<file path="config.mk">
export PLATFORM = ihp-sg13g2
export DESIGN_NAME = stream_demux_1ton
export DESIGN_NICKNAME = d
export VERILOG_FILES = /design/src/rtl/stream_demux_1ton.sv
export SDC_FILE = /design/constraint.sdc
export NUM_CORES = 1
export LEC_CHECK = 0
export BUFFER_PORTS_ARGS = -buffer_cell sg13g2_buf_2
export CORE_AREA = 18 18 81 84
export DETAILED_ROUTE_END_ITERATION = 7
export DIE_AREA = 0 0 99 102
export MAX_ROUTING_LAYER = Metal4
export PLACE_DENSITY_LB_ADDON = 0.3
export SYNTH_ARGS = -nofsm -noshare
export SYNTH_HDL_FRONTEND = slang
export SYNTH_SLANG_ARGS = --single-unit
</file>
<file path="constraint.sdc">
create_clock -name clk -period 1.3 [get_ports clk]
set_clock_uncertainty 0.15 [all_clocks]
set_input_delay 0.065 -clock clk [delete_from_list [all_inputs] [get_ports clk]]
set_output_delay 0.065 -clock clk [all_outputs]
set_load 0.1 [all_outputs]
</file>
<file path="src/rtl/stream_demux_1ton.sv">
// Packet-aware 1:N valid/ready demultiplexer with one registered output stage.
// Optional DEMUX_SELERR_EN: out-of-range selects drop the whole packet and pulse sel_err.
module stream_demux_1ton #(
    parameter int N = 4,
    parameter int P = $clog2(N),
    parameter int W = 8
) (
    input  logic         clk,
    input  logic         rst_n,
    input  logic         s_valid,
    output logic         s_ready,
    input  logic [W-1:0] s_data,
    input  logic         s_last,
    input  logic [P-1:0] s_sel,
    output logic [N-1:0] m_valid,
    input  logic [N-1:0] m_ready,
    output logic [W-1:0] m_data,
    output logic         m_last,
    output logic         busy,
`ifdef DEMUX_SELERR_EN
    output logic         sel_err,
`endif
    output logic [P-1:0] cur_sel
);

`ifdef DEMUX_SELERR_EN
    typedef enum logic [1:0] {IDLE = 2'd0, ROUTE = 2'd1, DROP = 2'd2} state_t;
`else
    typedef enum logic [0:0] {IDLE = 1'b0, ROUTE = 1'b1} state_t;
`endif

    localparam logic [P-1:0] SEL_MAX = P'(N - 1);

    state_t         state_reg;
    logic           init_reg;
    logic           vld_reg;
    logic           last_reg;
    logic [W-1:0]   data_reg;
    logic [P-1:0]   dest_reg;
    logic [P-1:0]   cur_sel_reg;
`ifdef DEMUX_SELERR_EN
    logic           sel_err_reg;
`endif

    logic           sel_bad;
    logic [P-1:0]   first_sel;
    logic [P-1:0]   in_dest;
    logic           out_free;
    logic           drop_beat;
    logic           accept;
    logic           load;
    logic           consume;

    // A power-of-two channel count can never see an out-of-range select.
    generate
        if ((1 << P) == N) begin : g_sel_full
            assign sel_bad = 1'b0;
        end else begin : g_sel_partial
            assign sel_bad = ({1'b0, s_sel} >= (P + 1)'(N));
        end
    endgenerate

    always_comb begin
        out_free  = !vld_reg || m_ready[dest_reg];
        first_sel = sel_bad ? SEL_MAX : s_sel;
        in_dest   = (state_reg == ROUTE) ? cur_sel_reg : first_sel;
        drop_beat = 1'b0;
`ifdef DEMUX_SELERR_EN
        drop_beat = (state_reg == DROP) || ((state_reg == IDLE) && sel_bad);
        s_ready   = init_reg && ((state_reg == DROP) || out_free);
`else
        s_ready   = init_reg && out_free;
`endif
        accept    = s_valid && s_ready;
        load      = accept && !drop_beat;
        consume   = vld_reg && m_ready[dest_reg];
    end

    // init_reg holds s_ready low for the first cycle after reset release.
    always_ff @(posedge clk or negedge rst_n) begin
        if (!rst_n) begin
            state_reg   <= IDLE;
            init_reg    <= 1'b0;
            vld_reg     <= 1'b0;
            last_reg    <= 1'b0;
            data_reg    <= '0;
            dest_reg    <= '0;
            cur_sel_reg <= '0;
`ifdef DEMUX_SELERR_EN
            sel_err_reg <= 1'b0;
`endif
        end else begin
            init_reg <= 1'b1;
            if (load) begin
                vld_reg  <= 1'b1;
                data_reg <= s_data;
                last_reg <= s_last;
                dest_reg <= in_dest;
            end else if (consume) begin
                vld_reg  <= 1'b0;
            end
`ifdef DEMUX_SELERR_EN
            sel_err_reg <= 1'b0;
`endif
            case (state_reg)
                IDLE: begin
`ifdef DEMUX_SELERR_EN
                    if (accept && sel_bad) begin
                        sel_err_reg <= 1'b1;
                        if (!s_last) state_reg <= DROP;
                    end else
`endif
                    if (accept && !s_last) begin
                        state_reg   <= ROUTE;
                        cur_sel_reg <= first_sel;
                    end
                end
                ROUTE: begin
                    if (accept && s_last) state_reg <= IDLE;
                end
`ifdef DEMUX_SELERR_EN
                DROP: begin
                    if (accept && s_last) state_reg <= IDLE;
                end
`endif
                default: state_reg <= IDLE;
            endcase
        end
    end

    genvar gi;
    generate
        for (gi = 0; gi < N; gi++) begin : g_valid
            assign m_valid[gi] = vld_reg && (dest_reg == P'(gi));
        end
    endgenerate

    assign m_data  = data_reg;
    assign m_last  = last_reg;
    assign busy    = (state_reg == ROUTE);
    assign cur_sel = cur_sel_reg;
`ifdef DEMUX_SELERR_EN
    assign sel_err = sel_err_reg;
`endif

endmodule
</file>
# [Word level (Yosys, flattened, before mapping)]
# Index checks and enable logic that the tools add are counted.
[op_classes] n_bitwise=1 eq_ne=3 n_mux=8 n_lt_le_gt_ge=1 reduce_logical=15
[ops] op="$logic_and A1 B1 Y1" count=9
[ops] op="$mux W1" count=5
[ops] op="$eq A2 B2 Y1 const B" count=2
[ops] op="$lt A2 B3 Y1 const B" count=1
[ops] op="$bmux W1 S2" count=1
[ops] op="$eq A2 B1 Y1 const B" count=1
[ops] op="$logic_not A1 Y1" count=2
[ops] op="$logic_not A2 Y1" count=1
[ops] op="$mux W2" count=1
[ops] op="$pmux W1 S2" count=1
[ops] op="$reduce_and A2 Y1" count=1
[ops] op="$reduce_bool A2 Y1" count=1
[ops] op="$logic_or A1 B1 Y1" count=1
[ops] op="$not A1 Y1" count=1
[totals] out_inout_bits=17 word_cells=35 register_bits=16

# [Logic depth before layout (Yosys ltp)]
# Gate-level depths: netlist of run 1.
[depth] depth_word=8 depth_mapped=5 ltp_nobuf=4

# [Worst setup path after synthesis of run 1]
# Ideal clock, no wire load.
[synth_timing] kind="register to register" from="register state_reg (netlist: busy)" to="register cur_sel_reg[0] (netlist: cur_sel[0])" setup_time_ns=0.126 path_slack_ns=0.118 synth_period_minus_slack_ns=1.182 stages_incl_launch_ff=4 arrival_ns=0.906 t_required_ns=1.024 cell_sequence="dfrbpq_1 or2_1 nor4_2 mux2_1"
[synth_via] elab_chain_cells=2
[synth_rtl] item="from (decl)" line="34" text="state_t state_reg;"
[synth_rtl] item="from (signal assigned)" line="82" text="state_reg <= IDLE;"
[synth_rtl] item="from (signal assigned)" line="114" text="state_reg <= ROUTE;"
[synth_rtl] item="from (signal assigned)" line="119" text="if (accept && s_last) state_reg <= IDLE;"
[synth_rtl] item="$not A1 Y1 (no line)"
[synth_rtl] item="$reduce_and A2 Y1 (no line)"
[synth_rtl] item="to (signal assigned)" line="115" text="cur_sel_reg <= first_sel;"
[synth_rtl] item="to (decl)" line="40" text="logic [P-1:0] cur_sel_reg;"
# Every way passes these cells.
# A chain may end at the register's enable or synchronous reset.

# [Final worst setup path of run 1]
[layout_timing] from="register dest_reg[0]" to="register data_reg[2] (netlist: m_data[2])"
[layout_via] elab_chain_cells=5
[layout_rtl] item="from (decl)" line="39" text="logic [P-1:0] dest_reg;"
[layout_rtl] item="from (signal assigned)" line="98" text="dest_reg <= in_dest;"
[layout_rtl] item="$bmux W1 S2" line="64" text="out_free = !vld_reg || m_ready[dest_reg];"
[layout_rtl] item="$mux W1 (implied by the code)" line="64"
[layout_rtl] item="$logic_or A1 B1 Y1" line="64"
[layout_rtl] item="$logic_and A1 B1 Y1" line="72" text="s_ready = init_reg && out_free;"
[layout_rtl] item="$logic_and A1 B1 Y1" line="74" text="accept = s_valid && s_ready;"
[layout_rtl] item="to (signal assigned)" line="96" text="data_reg <= s_data;"
[layout_rtl] item="to (decl)" line="38" text="logic [W-1:0] data_reg;"
# Every way passes these cells. The select of a mux whose other input is x is not followed.

==> reports/results.ini, run 1 <==
[power_and_ir_drop]
power_frac_clock_pct = 7.6
vdd_drop_max_mv = 6.34
p_switching_mw = 0.998
p_sw_share_pct = 43.1
p_int_mw = 1.32
seqPwrFrac_pct = 43.7
leakagePower_nw = 147
power_density_mw_per_mm2 = 1230
p_comb_share_pct = 48.8

[critical_path]
startpoint_type = register
cp_data_required_time_ns = 1.21
r2r_cells = 5
crit_fanout = 8
arrival_ns = 1.09
r2r-start = dest_reg[0]
worstReg2RegEnd = m_data[2]
rrSetupSlack_ns = 0.12
critPathKind = register to register
endpoint_kind = register

[detailed_routing]
routed_wl_mm = 2.52
vias = 528
drt-vias-per-instance = 4.89
dr.pass1.iters = 4
ant_nets = 0
wl_per_cell_um = 23.3
drc = 0
drt_iter0_drc = 18

[global_routing]
grt_start_max_net_pins = 9
overflow = 0
grt_pass1_wl_mm = 4.03
grt_pass1_vias = 629
grt_usage_pct = 5.36
antenna_found_initial = 0

[clock_tree]
tritoncts = done
h-tree-depth = 2
clk_root_buffer_cell = buf_2
cts_num_sinks = 16
insertion_delay_ns = 0.18
numCtsBuffers = 5
clk_transition_reported_paths_ns = 0.05
clock_path_buffers = 2

[job]
maxCapViolations = 0

[synth]
syn_inst = 53
synth-seq-cells = 16
synth_top_area_cell = dfrbpq_1
synth.net_count = 71
synth_area_leaders = dfrbpq_1 (60%), mux2_1 (25%), nor2_1 (2.8%)
post-synth-top-area-fraction_pct = 60.0
yosysMostFrequentCell = mux2_1
synth_cell_types = 14
yosysSeqAreaShare_pct = 60.0
avgSynthCellArea_um2 = 24.6
synth_common_cells = mux2_1 (18), dfrbpq_1 (16), nor2_1 (5)
ys_warn_count = 1
ys.flop_type = dfrbpq_1
netlist_area_mm2 = 0.00131

[layout]
largest_reg_flops = 8
nFillCells = 234
final_area_mm2 = 0.00189
diodes = 0
register_area_um2 = 786
areaGrowthSynthToFinish_pct = 44.4
layout-drive-gt1-share_pct = 43.5
final_nets = 128
multi_input_area_um2 = 481

[sta]
drv_slew = 0
period_share_pct = 90.5
clock.fmax_ghz = 0.850
min_period_ns = 1.18
hold_violations = 0
finalSetupTns_ns = 0
worstMarginPinSlew_ns = 0.219
setup_violations = 0
drv_fanout = 0
grt_setup_unrepaired = no
relSlewSlack_pct = 91.3

[placed_design]
io_buffer_count = 34
dp_hpwl_mm = 2.04
gp_congestion = 0.615
dpl_cell_area_mm2 = 0.00162

[floorplanning]
num_io_pins = 35
start_util_pct = 32.6
die_y_um = 102
rows = 17
coreArea_mm2 = 0.00401
dieArea_mm2 = 0.0101
dieWidth_um = 99
n_tap_cell = 0

[worst_hold_path]
hp-start = m_ready[3]
hold_depth = 5
min_to = vld_reg
hold_class = input port to register

[run_status]
status = finished, final reports clean

-- logic make-up (layout without fill, tap and decap cells) --
kind of cell / Yosys count / in the layout / share of synthesized area (%)
other: 1 / 1 / 0.556
buffers and inverters: 3 / 58 / 2.64
AND/OR/NAND/NOR: 15 / 15 / 11.8
multiplexers: 18 / 18 / 25.0
flip-flops: 16 / 16 / 60.0
-- critical path, stage by stage, from the launching register on --
cell,delay (ns)
dfrbpq_2,0.22
mux2_1,0.15
nor2_2,0.05
nor3_2,0.13
buf_2,0.18
mux2_1,0.18
-- layout by cell type, fill, tap and decap left out, types with 2 or more instances in the layout --
master,n
nor2_2,2
buf_2,39
dfrbpq_1,15
nor2_1,5
inv_1,2
mux2_1,18
buf_1,3
nand2_1,2
dlygate4sd3_1,13
-- metrics by stage --
step	instances	worst slack [ns]	hold WS [ns]	power [mW]	util, %
after floorplan	53	0.118	0.0120	1.91	-
after detailed placement	90	0.104	0.105	2.13	40.5
after CTS	108	0.0173	0.0979	2.33	46.9
final	108	0.123	0.0996	2.31	47.1
after global routing	108	0.0393	0.102	2.41	47.1
after global placement	90	0.137	0.105	2.13	40.5
-- power by group through the flow --
stage	clock network [mW]	logic, mW	registers [mW]
finish	0.175	1.13	1.01
global route	0.207	1.17	1.03
CTS	0.182	1.14	1.01
detailed placement	0	1.11	1.02
global placement	0	1.11	1.02
floorplan	0	0.385	1.53
-- layer usage --
| layer | vias to the layer above | global-route usage [%] | wire, µm |
|---|---|---|---|
| Metal5 | - | - | 0 |
| Metal4 | 0 | 0 | 3 |
| Metal3 | 3 | 6.13 | 1040 |
| Metal2 | 224 | 9.73 | 1470 |
| Metal1 | 301 | - | - |
-- cell type report --
type,count,share of cell area (%)
multi-input cells,33,25.5
repair buffers,51,29.5
clock buffers,5,2.40
flip-flops and latches,16,41.6
inverters,2,0.577
tie cells,1,0.385
-- worst max-delay path by stage --
stage / from / endpoint / slack, ns / cells past startpoint
floorplan: busy / cur_sel[0] / 0.12 / 3
global placement: dest_reg[0] / m_data[0] / 0.14 / 5
detailed placement: dest_reg[0] / m_data[6] / 0.10 / 5
CTS: dest_reg[0] / s_ready / 0.02 / 5
global route: dest_reg[0] / s_ready / 0.04 / 5
finish: dest_reg[0] / m_data[2] / 0.12 / 5
-- what timing repair did --
action,CTS,global route
setup buffers,0,0
gates resized for setup,0,2
hold buffers,13,0
setup endpoints to repair,0,1
endpoints found under the hold margin,16,0
Note: power is estimated with default switching activity, not from simulation.
==> inputs of run 2 (changes only) <==
--- a/config.mk
+++ b/config.mk
@@ -6,9 +6,10 @@
 export NUM_CORES = 1
 export LEC_CHECK = 0
 export BUFFER_PORTS_ARGS = -buffer_cell sg13g2_buf_2
-export CORE_AREA = 18 18 81 84
+export CORE_ASPECT_RATIO = 1.2
+export CORE_UTILIZATION = 25
+export CTS_CLUSTER_DIAMETER = 200
 export DETAILED_ROUTE_END_ITERATION = 7
-export DIE_AREA = 0 0 99 102
 export MAX_ROUTING_LAYER = Metal4
 export PLACE_DENSITY_LB_ADDON = 0.3
 export SYNTH_ARGS = -nofsm -noshare
==> run 2 against run 1 <==
Compared with the run above: sequential power hardly changed; flip-flop and latch count stayed put; clock power is 41% higher; worst hold slack better by 0.0092 ns; critical path depth stayed put; routed wire length is 8.7% higher; critical path type is now register to primary output; critical endpoint is now s_ready.
==> reports/results.ini, run 2 (synthesis gave the netlist of run 1 again) <==
[floorplanning]
coreArea_mm2 = 0.00494
die_y_um = 114
dieArea_mm2 = 0.0115
num_io_pins = 35
n_tap_cell = 0
rows = 20
dieWidth_um = 101
start_util_pct = 26.5

[placed_design]
io_buffer_count = 34
dp_hpwl_mm = 2.11
gp_congestion = 0.634
place_ws_ns = 0.0224

[layout]
final_nets = 129
diodes = 0
layout-drive-gt1-share_pct = 43.1
nFillCells = 312
final_cell_mix = buf_2 (34), mux2_1 (18), dfrbpq_1 (16), dlygate4sd3_1 (13), buf_4 (6)
areaGrowthSynthToFinish_pct = 48.2
final_common_cell = buf_2
largest_reg_flops = 8

[critical_path]
rrSetupSlack_ns = 0.13
arrival_ns = 1.00
r2r_cells = 5
startpoint_type = register
r2r-start = dest_reg[0]
crit_fanout = 6
cp_data_required_time_ns = 1.09
worstReg2RegEnd = m_data[3]
critPathKind = register to primary output
endpoint_kind = primary output

[sta]
grt_setup_unrepaired = no
drv_fanout = 0
worstMarginPinSlew_ns = 0.233
setup_violations = 0
period_share_pct = 93.4
min_period_ns = 1.21
clock.fmax_ghz = 0.824
relSlewSlack_pct = 90.7
fin_ws_ns = 0.0863
drv_slew = 0
whs_ns = 0.109
hold_violations = 0
finalSetupTns_ns = 0

[clock_tree]
numCtsBuffers = 5
clk_transition_reported_paths_ns = 0.04
tritoncts = done
clock_path_buffers = 2
clk_root_buffer_cell = buf_4
h-tree-depth = 2
insertion_delay_ns = 0.18
cts_num_sinks = 16

[detailed_routing]
vias = 557
dr.pass1.iters = 3
ant_nets = 0
drc = 0
drt_iter0_drc = 21
routed_wl_mm = 2.74
drt-vias-per-instance = 5.11
wl_per_cell_um = 25.1

[global_routing]
grt_start_max_net_pins = 9
overflow = 0
antenna_found_initial = 0
grt_usage_pct = 5.02
grt_pass1_wl_mm = 4.15
grt_pass1_vias = 635

[power_and_ir_drop]
leakagePower_nw = 201
power_density_mw_per_mm2 = 1240
total_power_mw = 2.40
vdd_drop_max_mv = 6.54

[worst_hold_path]
min_to = vld_reg
hp-start = m_ready[3]
hold_depth = 5
hold_class = input port to register

[run_status]
status = finished, final reports clean

[job]
maxCapViolations = 0

[run 2: cell types whose count changed in the layout (fill, tap and decap cells not counted)]
cell      previous run  this run
buf_2               39        34
buf_4                1         6
buf_8                0         1
dfrbpq_1            15        16
dfrbpq_2             1         0
[run 2: layout make-up]
cell class | count | area (µm²) | area share (%)
Inverter | 2 | 10.9 | 0.562
Multi-Input combinational cell | 33 | 481 | 24.8
Tie cell | 1 | 7.26 | 0.375
Timing Repair Buffer | 52 | 581 | 30.0
Sequential cell | 16 | 784 | 40.5
Clock buffer | 5 | 72.6 | 3.75
[run 2: repair_timing]
action / CTS / global route
setup buffers: 0 / 2
hold buffers: 13 / 0
gates resized for setup: 0 / 1
endpoints found under the hold margin: 14 / 0
setup endpoints to repair: 0 / 9
[run 2: through the flow]
step                cell area (µm²)  utilization [%]  std cells
global placement               1630             33.0         89
global route                   1940             39.2        109
floorplan                      1310                -         53
detailed placement             1630             33.0         89
finish                         1940             39.2        109
CTS                            1910             38.8        107
[run 2: worst max-delay path by stage]
| stage | from | endpoint | slack [ns] | cells after the start |
|---|---|---|---|---|
| 5_1_grt | dest_reg[0] | s_ready | 0.01 | 5 |
| 2_1_floorplan | busy | cur_sel[0] | 0.12 | 3 |
| 3_5_place_dp | dest_reg[0] | m_data[4] | 0.02 | 5 |
| 3_3_place_gp | dest_reg[0] | m_data[4] | 0.06 | 5 |
| 4_1_cts | dest_reg[0] | m_data[1] | 0.01 | 5 |
| 6_report | dest_reg[0] | s_ready | 0.09 | 5 |
[run 2: per-layer routing]
metal	routed length [µm]	vias to the layer above	track usage [%]	part of all wire [%]
Metal4	22	0	0	0.80
Metal5	0	-	-	0
Metal3	1200	4	5.61	44
Metal1	-	308	-	-
Metal2	1510	245	9.20	55
[run 2: where the power goes]
part           total [mW]  internal (mW)  switching (mW)
combinational        1.15          0.322           0.826
clock               0.247          0.141           0.106
sequential           1.01          0.926          0.0832
[run 2: worst max-delay path, stage by stage, from the launching register on]
cell and delay (ns):
dfrbpq_1 0.24, mux2_1 0.19, nor2_2 0.09, nor2_1 0.07
and2_1 0.09, buf_4 0.14
==> inputs of run 3 (changes only) <==
--- a/config.mk
+++ b/config.mk
@@ -12,6 +12,8 @@
 export DETAILED_ROUTE_END_ITERATION = 7
 export MAX_ROUTING_LAYER = Metal4
 export PLACE_DENSITY_LB_ADDON = 0.3
+export RECOVER_POWER = 50
+export REMOVE_ABC_BUFFERS = 1
 export SYNTH_ARGS = -nofsm -noshare
 export SYNTH_HDL_FRONTEND = slang
 export SYNTH_SLANG_ARGS = --single-unit
==> run 3 against run 2 <==
Compared with the run above: clock-buffer cell count is the same; register-to-register slack hardly changed; via count decreased by 4.3%; routed wire length shrank 8.1%; clock power about the same; sequential share of layout area rose by 1.0 points; setup slack gained 0.0084 ns; first-iteration DRC count is 52% lower; die area stayed put; critical path type unchanged; highest routed layer is now Metal3.
==> reports/results.ini, run 3 (synthesis gave the netlist of run 1 again) <==
[clock_tree]
cts_num_sinks = 16
clk_transition_reported_paths_ns = 0.04
cts_setup_buffers = 0
clock_path_buffers = 2
h-tree-depth = 2
numCtsBuffers = 5
tritoncts = done
insertion_delay_ns = 0.18
clk_root_buffer_cell = buf_4

[sta]
clock.fmax_ghz = 0.830
grt_setup_unrepaired = no
drv_fanout = 0
drv_slew = 0
hold_violations = 0
period_share_pct = 92.7
worstMarginPinSlew_ns = 0.425
setup_violations = 0
finalSetupTns_ns = 0
min_period_ns = 1.21
relSlewSlack_pct = 83.0

[detailed_routing]
routed_wl_mm = 2.52
vias = 533
wl_metal4_um = 0
drt-vias-per-instance = 4.94
wl_metal2_mm = 1.27
dr_wl_metal3_mm = 1.25
drc = 0
dr.pass1.iters = 2
wl_per_cell_um = 23.3
ant_nets = 0
drt_iter0_drc = 10

[placed_design]
gp_congestion = 0.690
io_buffer_count = 34
dpl_cell_area_mm2 = 0.00162
dp.cells = 90
dp_hpwl_mm = 2.10

[power_and_ir_drop]
p_comb_share_pct = 46.6
vdd_drop_max_mv = 4.60
p_int_mw = 1.34
p_sw_share_pct = 42.7
total_power_mw = 2.35
p_switching_mw = 1.00
power_frac_clock_pct = 10.5
leakagePower_nw = 200
power_density_mw_per_mm2 = 1240
seqPwrFrac_pct = 42.9

[job]
maxCapViolations = 0

[critical_path]
critPathKind = register to primary output
r2r_cells = 5
cpMaxStageDelayCell = dfrbpq_1
arrival_ns = 0.99
path_cells = mux2_1, nor2_2, nor2_1, and2_1, buf_4
slowest_delay_ns = 0.24
worstReg2RegEnd = m_data[0]
startpoint_type = register
cp_data_required_time_ns = 1.09
crit_start = dest_reg[0]
endpoint_kind = primary output
rrSetupSlack_ns = 0.14
crit_fanout = 6
crit_end = s_ready
r2r-start = dest_reg[0]
cp.depth = 5
path_buf_inv = 1
cpLargestDelayFamily = simple AND/OR/NAND/NOR gates

[global_routing]
grt_usage_pct = 4.71
grt_start_max_net_pins = 9
grt_pass1_vias = 591
grt_pass1_wl_mm = 3.90
antenna_found_initial = 0
overflow = 0

[layout]
final_common_cell = buf_2
instances_no_fill = 108
final_area_mm2 = 0.00189
areaGrowthSynthToFinish_pct = 44.6
final_nets = 128
layout-drive-gt1-share_pct = 30.6
diodes = 0
largest_reg_flops = 8
final_cell_mix = buf_2 (21), mux2_1 (18), dfrbpq_1 (16), buf_1 (16), dlygate4sd3_1 (13)
finish.utilization_pct = 38.3

[run_status]
status = finished, final reports clean

[floorplanning]
die_y_um = 114
num_io_pins = 35
start_util_pct = 26.5
dieWidth_um = 101
coreArea_mm2 = 0.00494
dieArea_mm2 = 0.0115
rows = 20
n_tap_cell = 0

[worst_hold_path]
hp-start = m_ready[3]
hold_depth = 5
hold_class = input port to register

## run 3: cell count changes in the layout (fill, tap and decap cells not counted)
cell / previous run / this run
buf_1: 3 / 16
buf_2: 34 / 21
buf_8: 1 / 0
## run 3: layer usage
layer	share of wire (%)	vias up	global-route usage [%]
Metal5	0	-	-
Metal4	0	0	0
Metal3	50	0	5.61
Metal2	50	232	8.13
Metal1	-	301	-
## run 3: power by group through the flow
stage	Combinational [mW]	Sequential, mW	Clock, mW
2_1_floorplan	0.376	1.53	0
3_3_place_gp	1.11	1.02	0
3_5_place_dp	1.11	1.02	0
4_1_cts	1.14	1.01	0.251
5_1_grt	1.15	1.03	0.271
6_report	1.09	1.01	0.247
## run 3: worst min path at each step
stage | endpoint | slack [ns]
6_report | vld_reg | 0.11
5_1_grt | vld_reg | 0.15
4_1_cts | vld_reg | 0.12
3_5_place_dp | m_data[1] | 0.11
3_3_place_gp | m_data[5] | 0.10
2_1_floorplan | busy | 0.01
## run 3: metrics by stage
stage | worst slack [ns] | hold slack, ns
6_report | 0.0947 | 0.109
4_1_cts | 0.0350 | 0.118
5_1_grt | 0.0145 | 0.152
3_5_place_dp | 0.141 | 0.105
2_1_floorplan | 0.0467 | 0.0120
3_3_place_gp | 0.167 | 0.105
## run 3: cell type report
| class | count | area, µm² |
|---|---|---|
| Clock buffer | 5 | 72.6 |
| Sequential cell | 16 | 784 |
| Multi-Input combinational cell | 33 | 481 |
| Tie cell | 1 | 7.26 |
| Timing Repair Buffer | 51 | 533 |
| Fill cell | 327 | 3050 |
| Inverter | 2 | 10.9 |
## run 3: what timing repair did
action | CTS | global route
resized for setup | 0 | 1
setup endpoints to repair | 0 | 1
hold buffers | 13 | 0
endpoints found under the hold margin | 17 | 0
## run 3: worst min-delay path, stage by stage
cell	delay, ns
buf_2	0.05
mux2_1	0.10
nor2_2	0.05
nor2_1	0.08
nand2_1	0.06
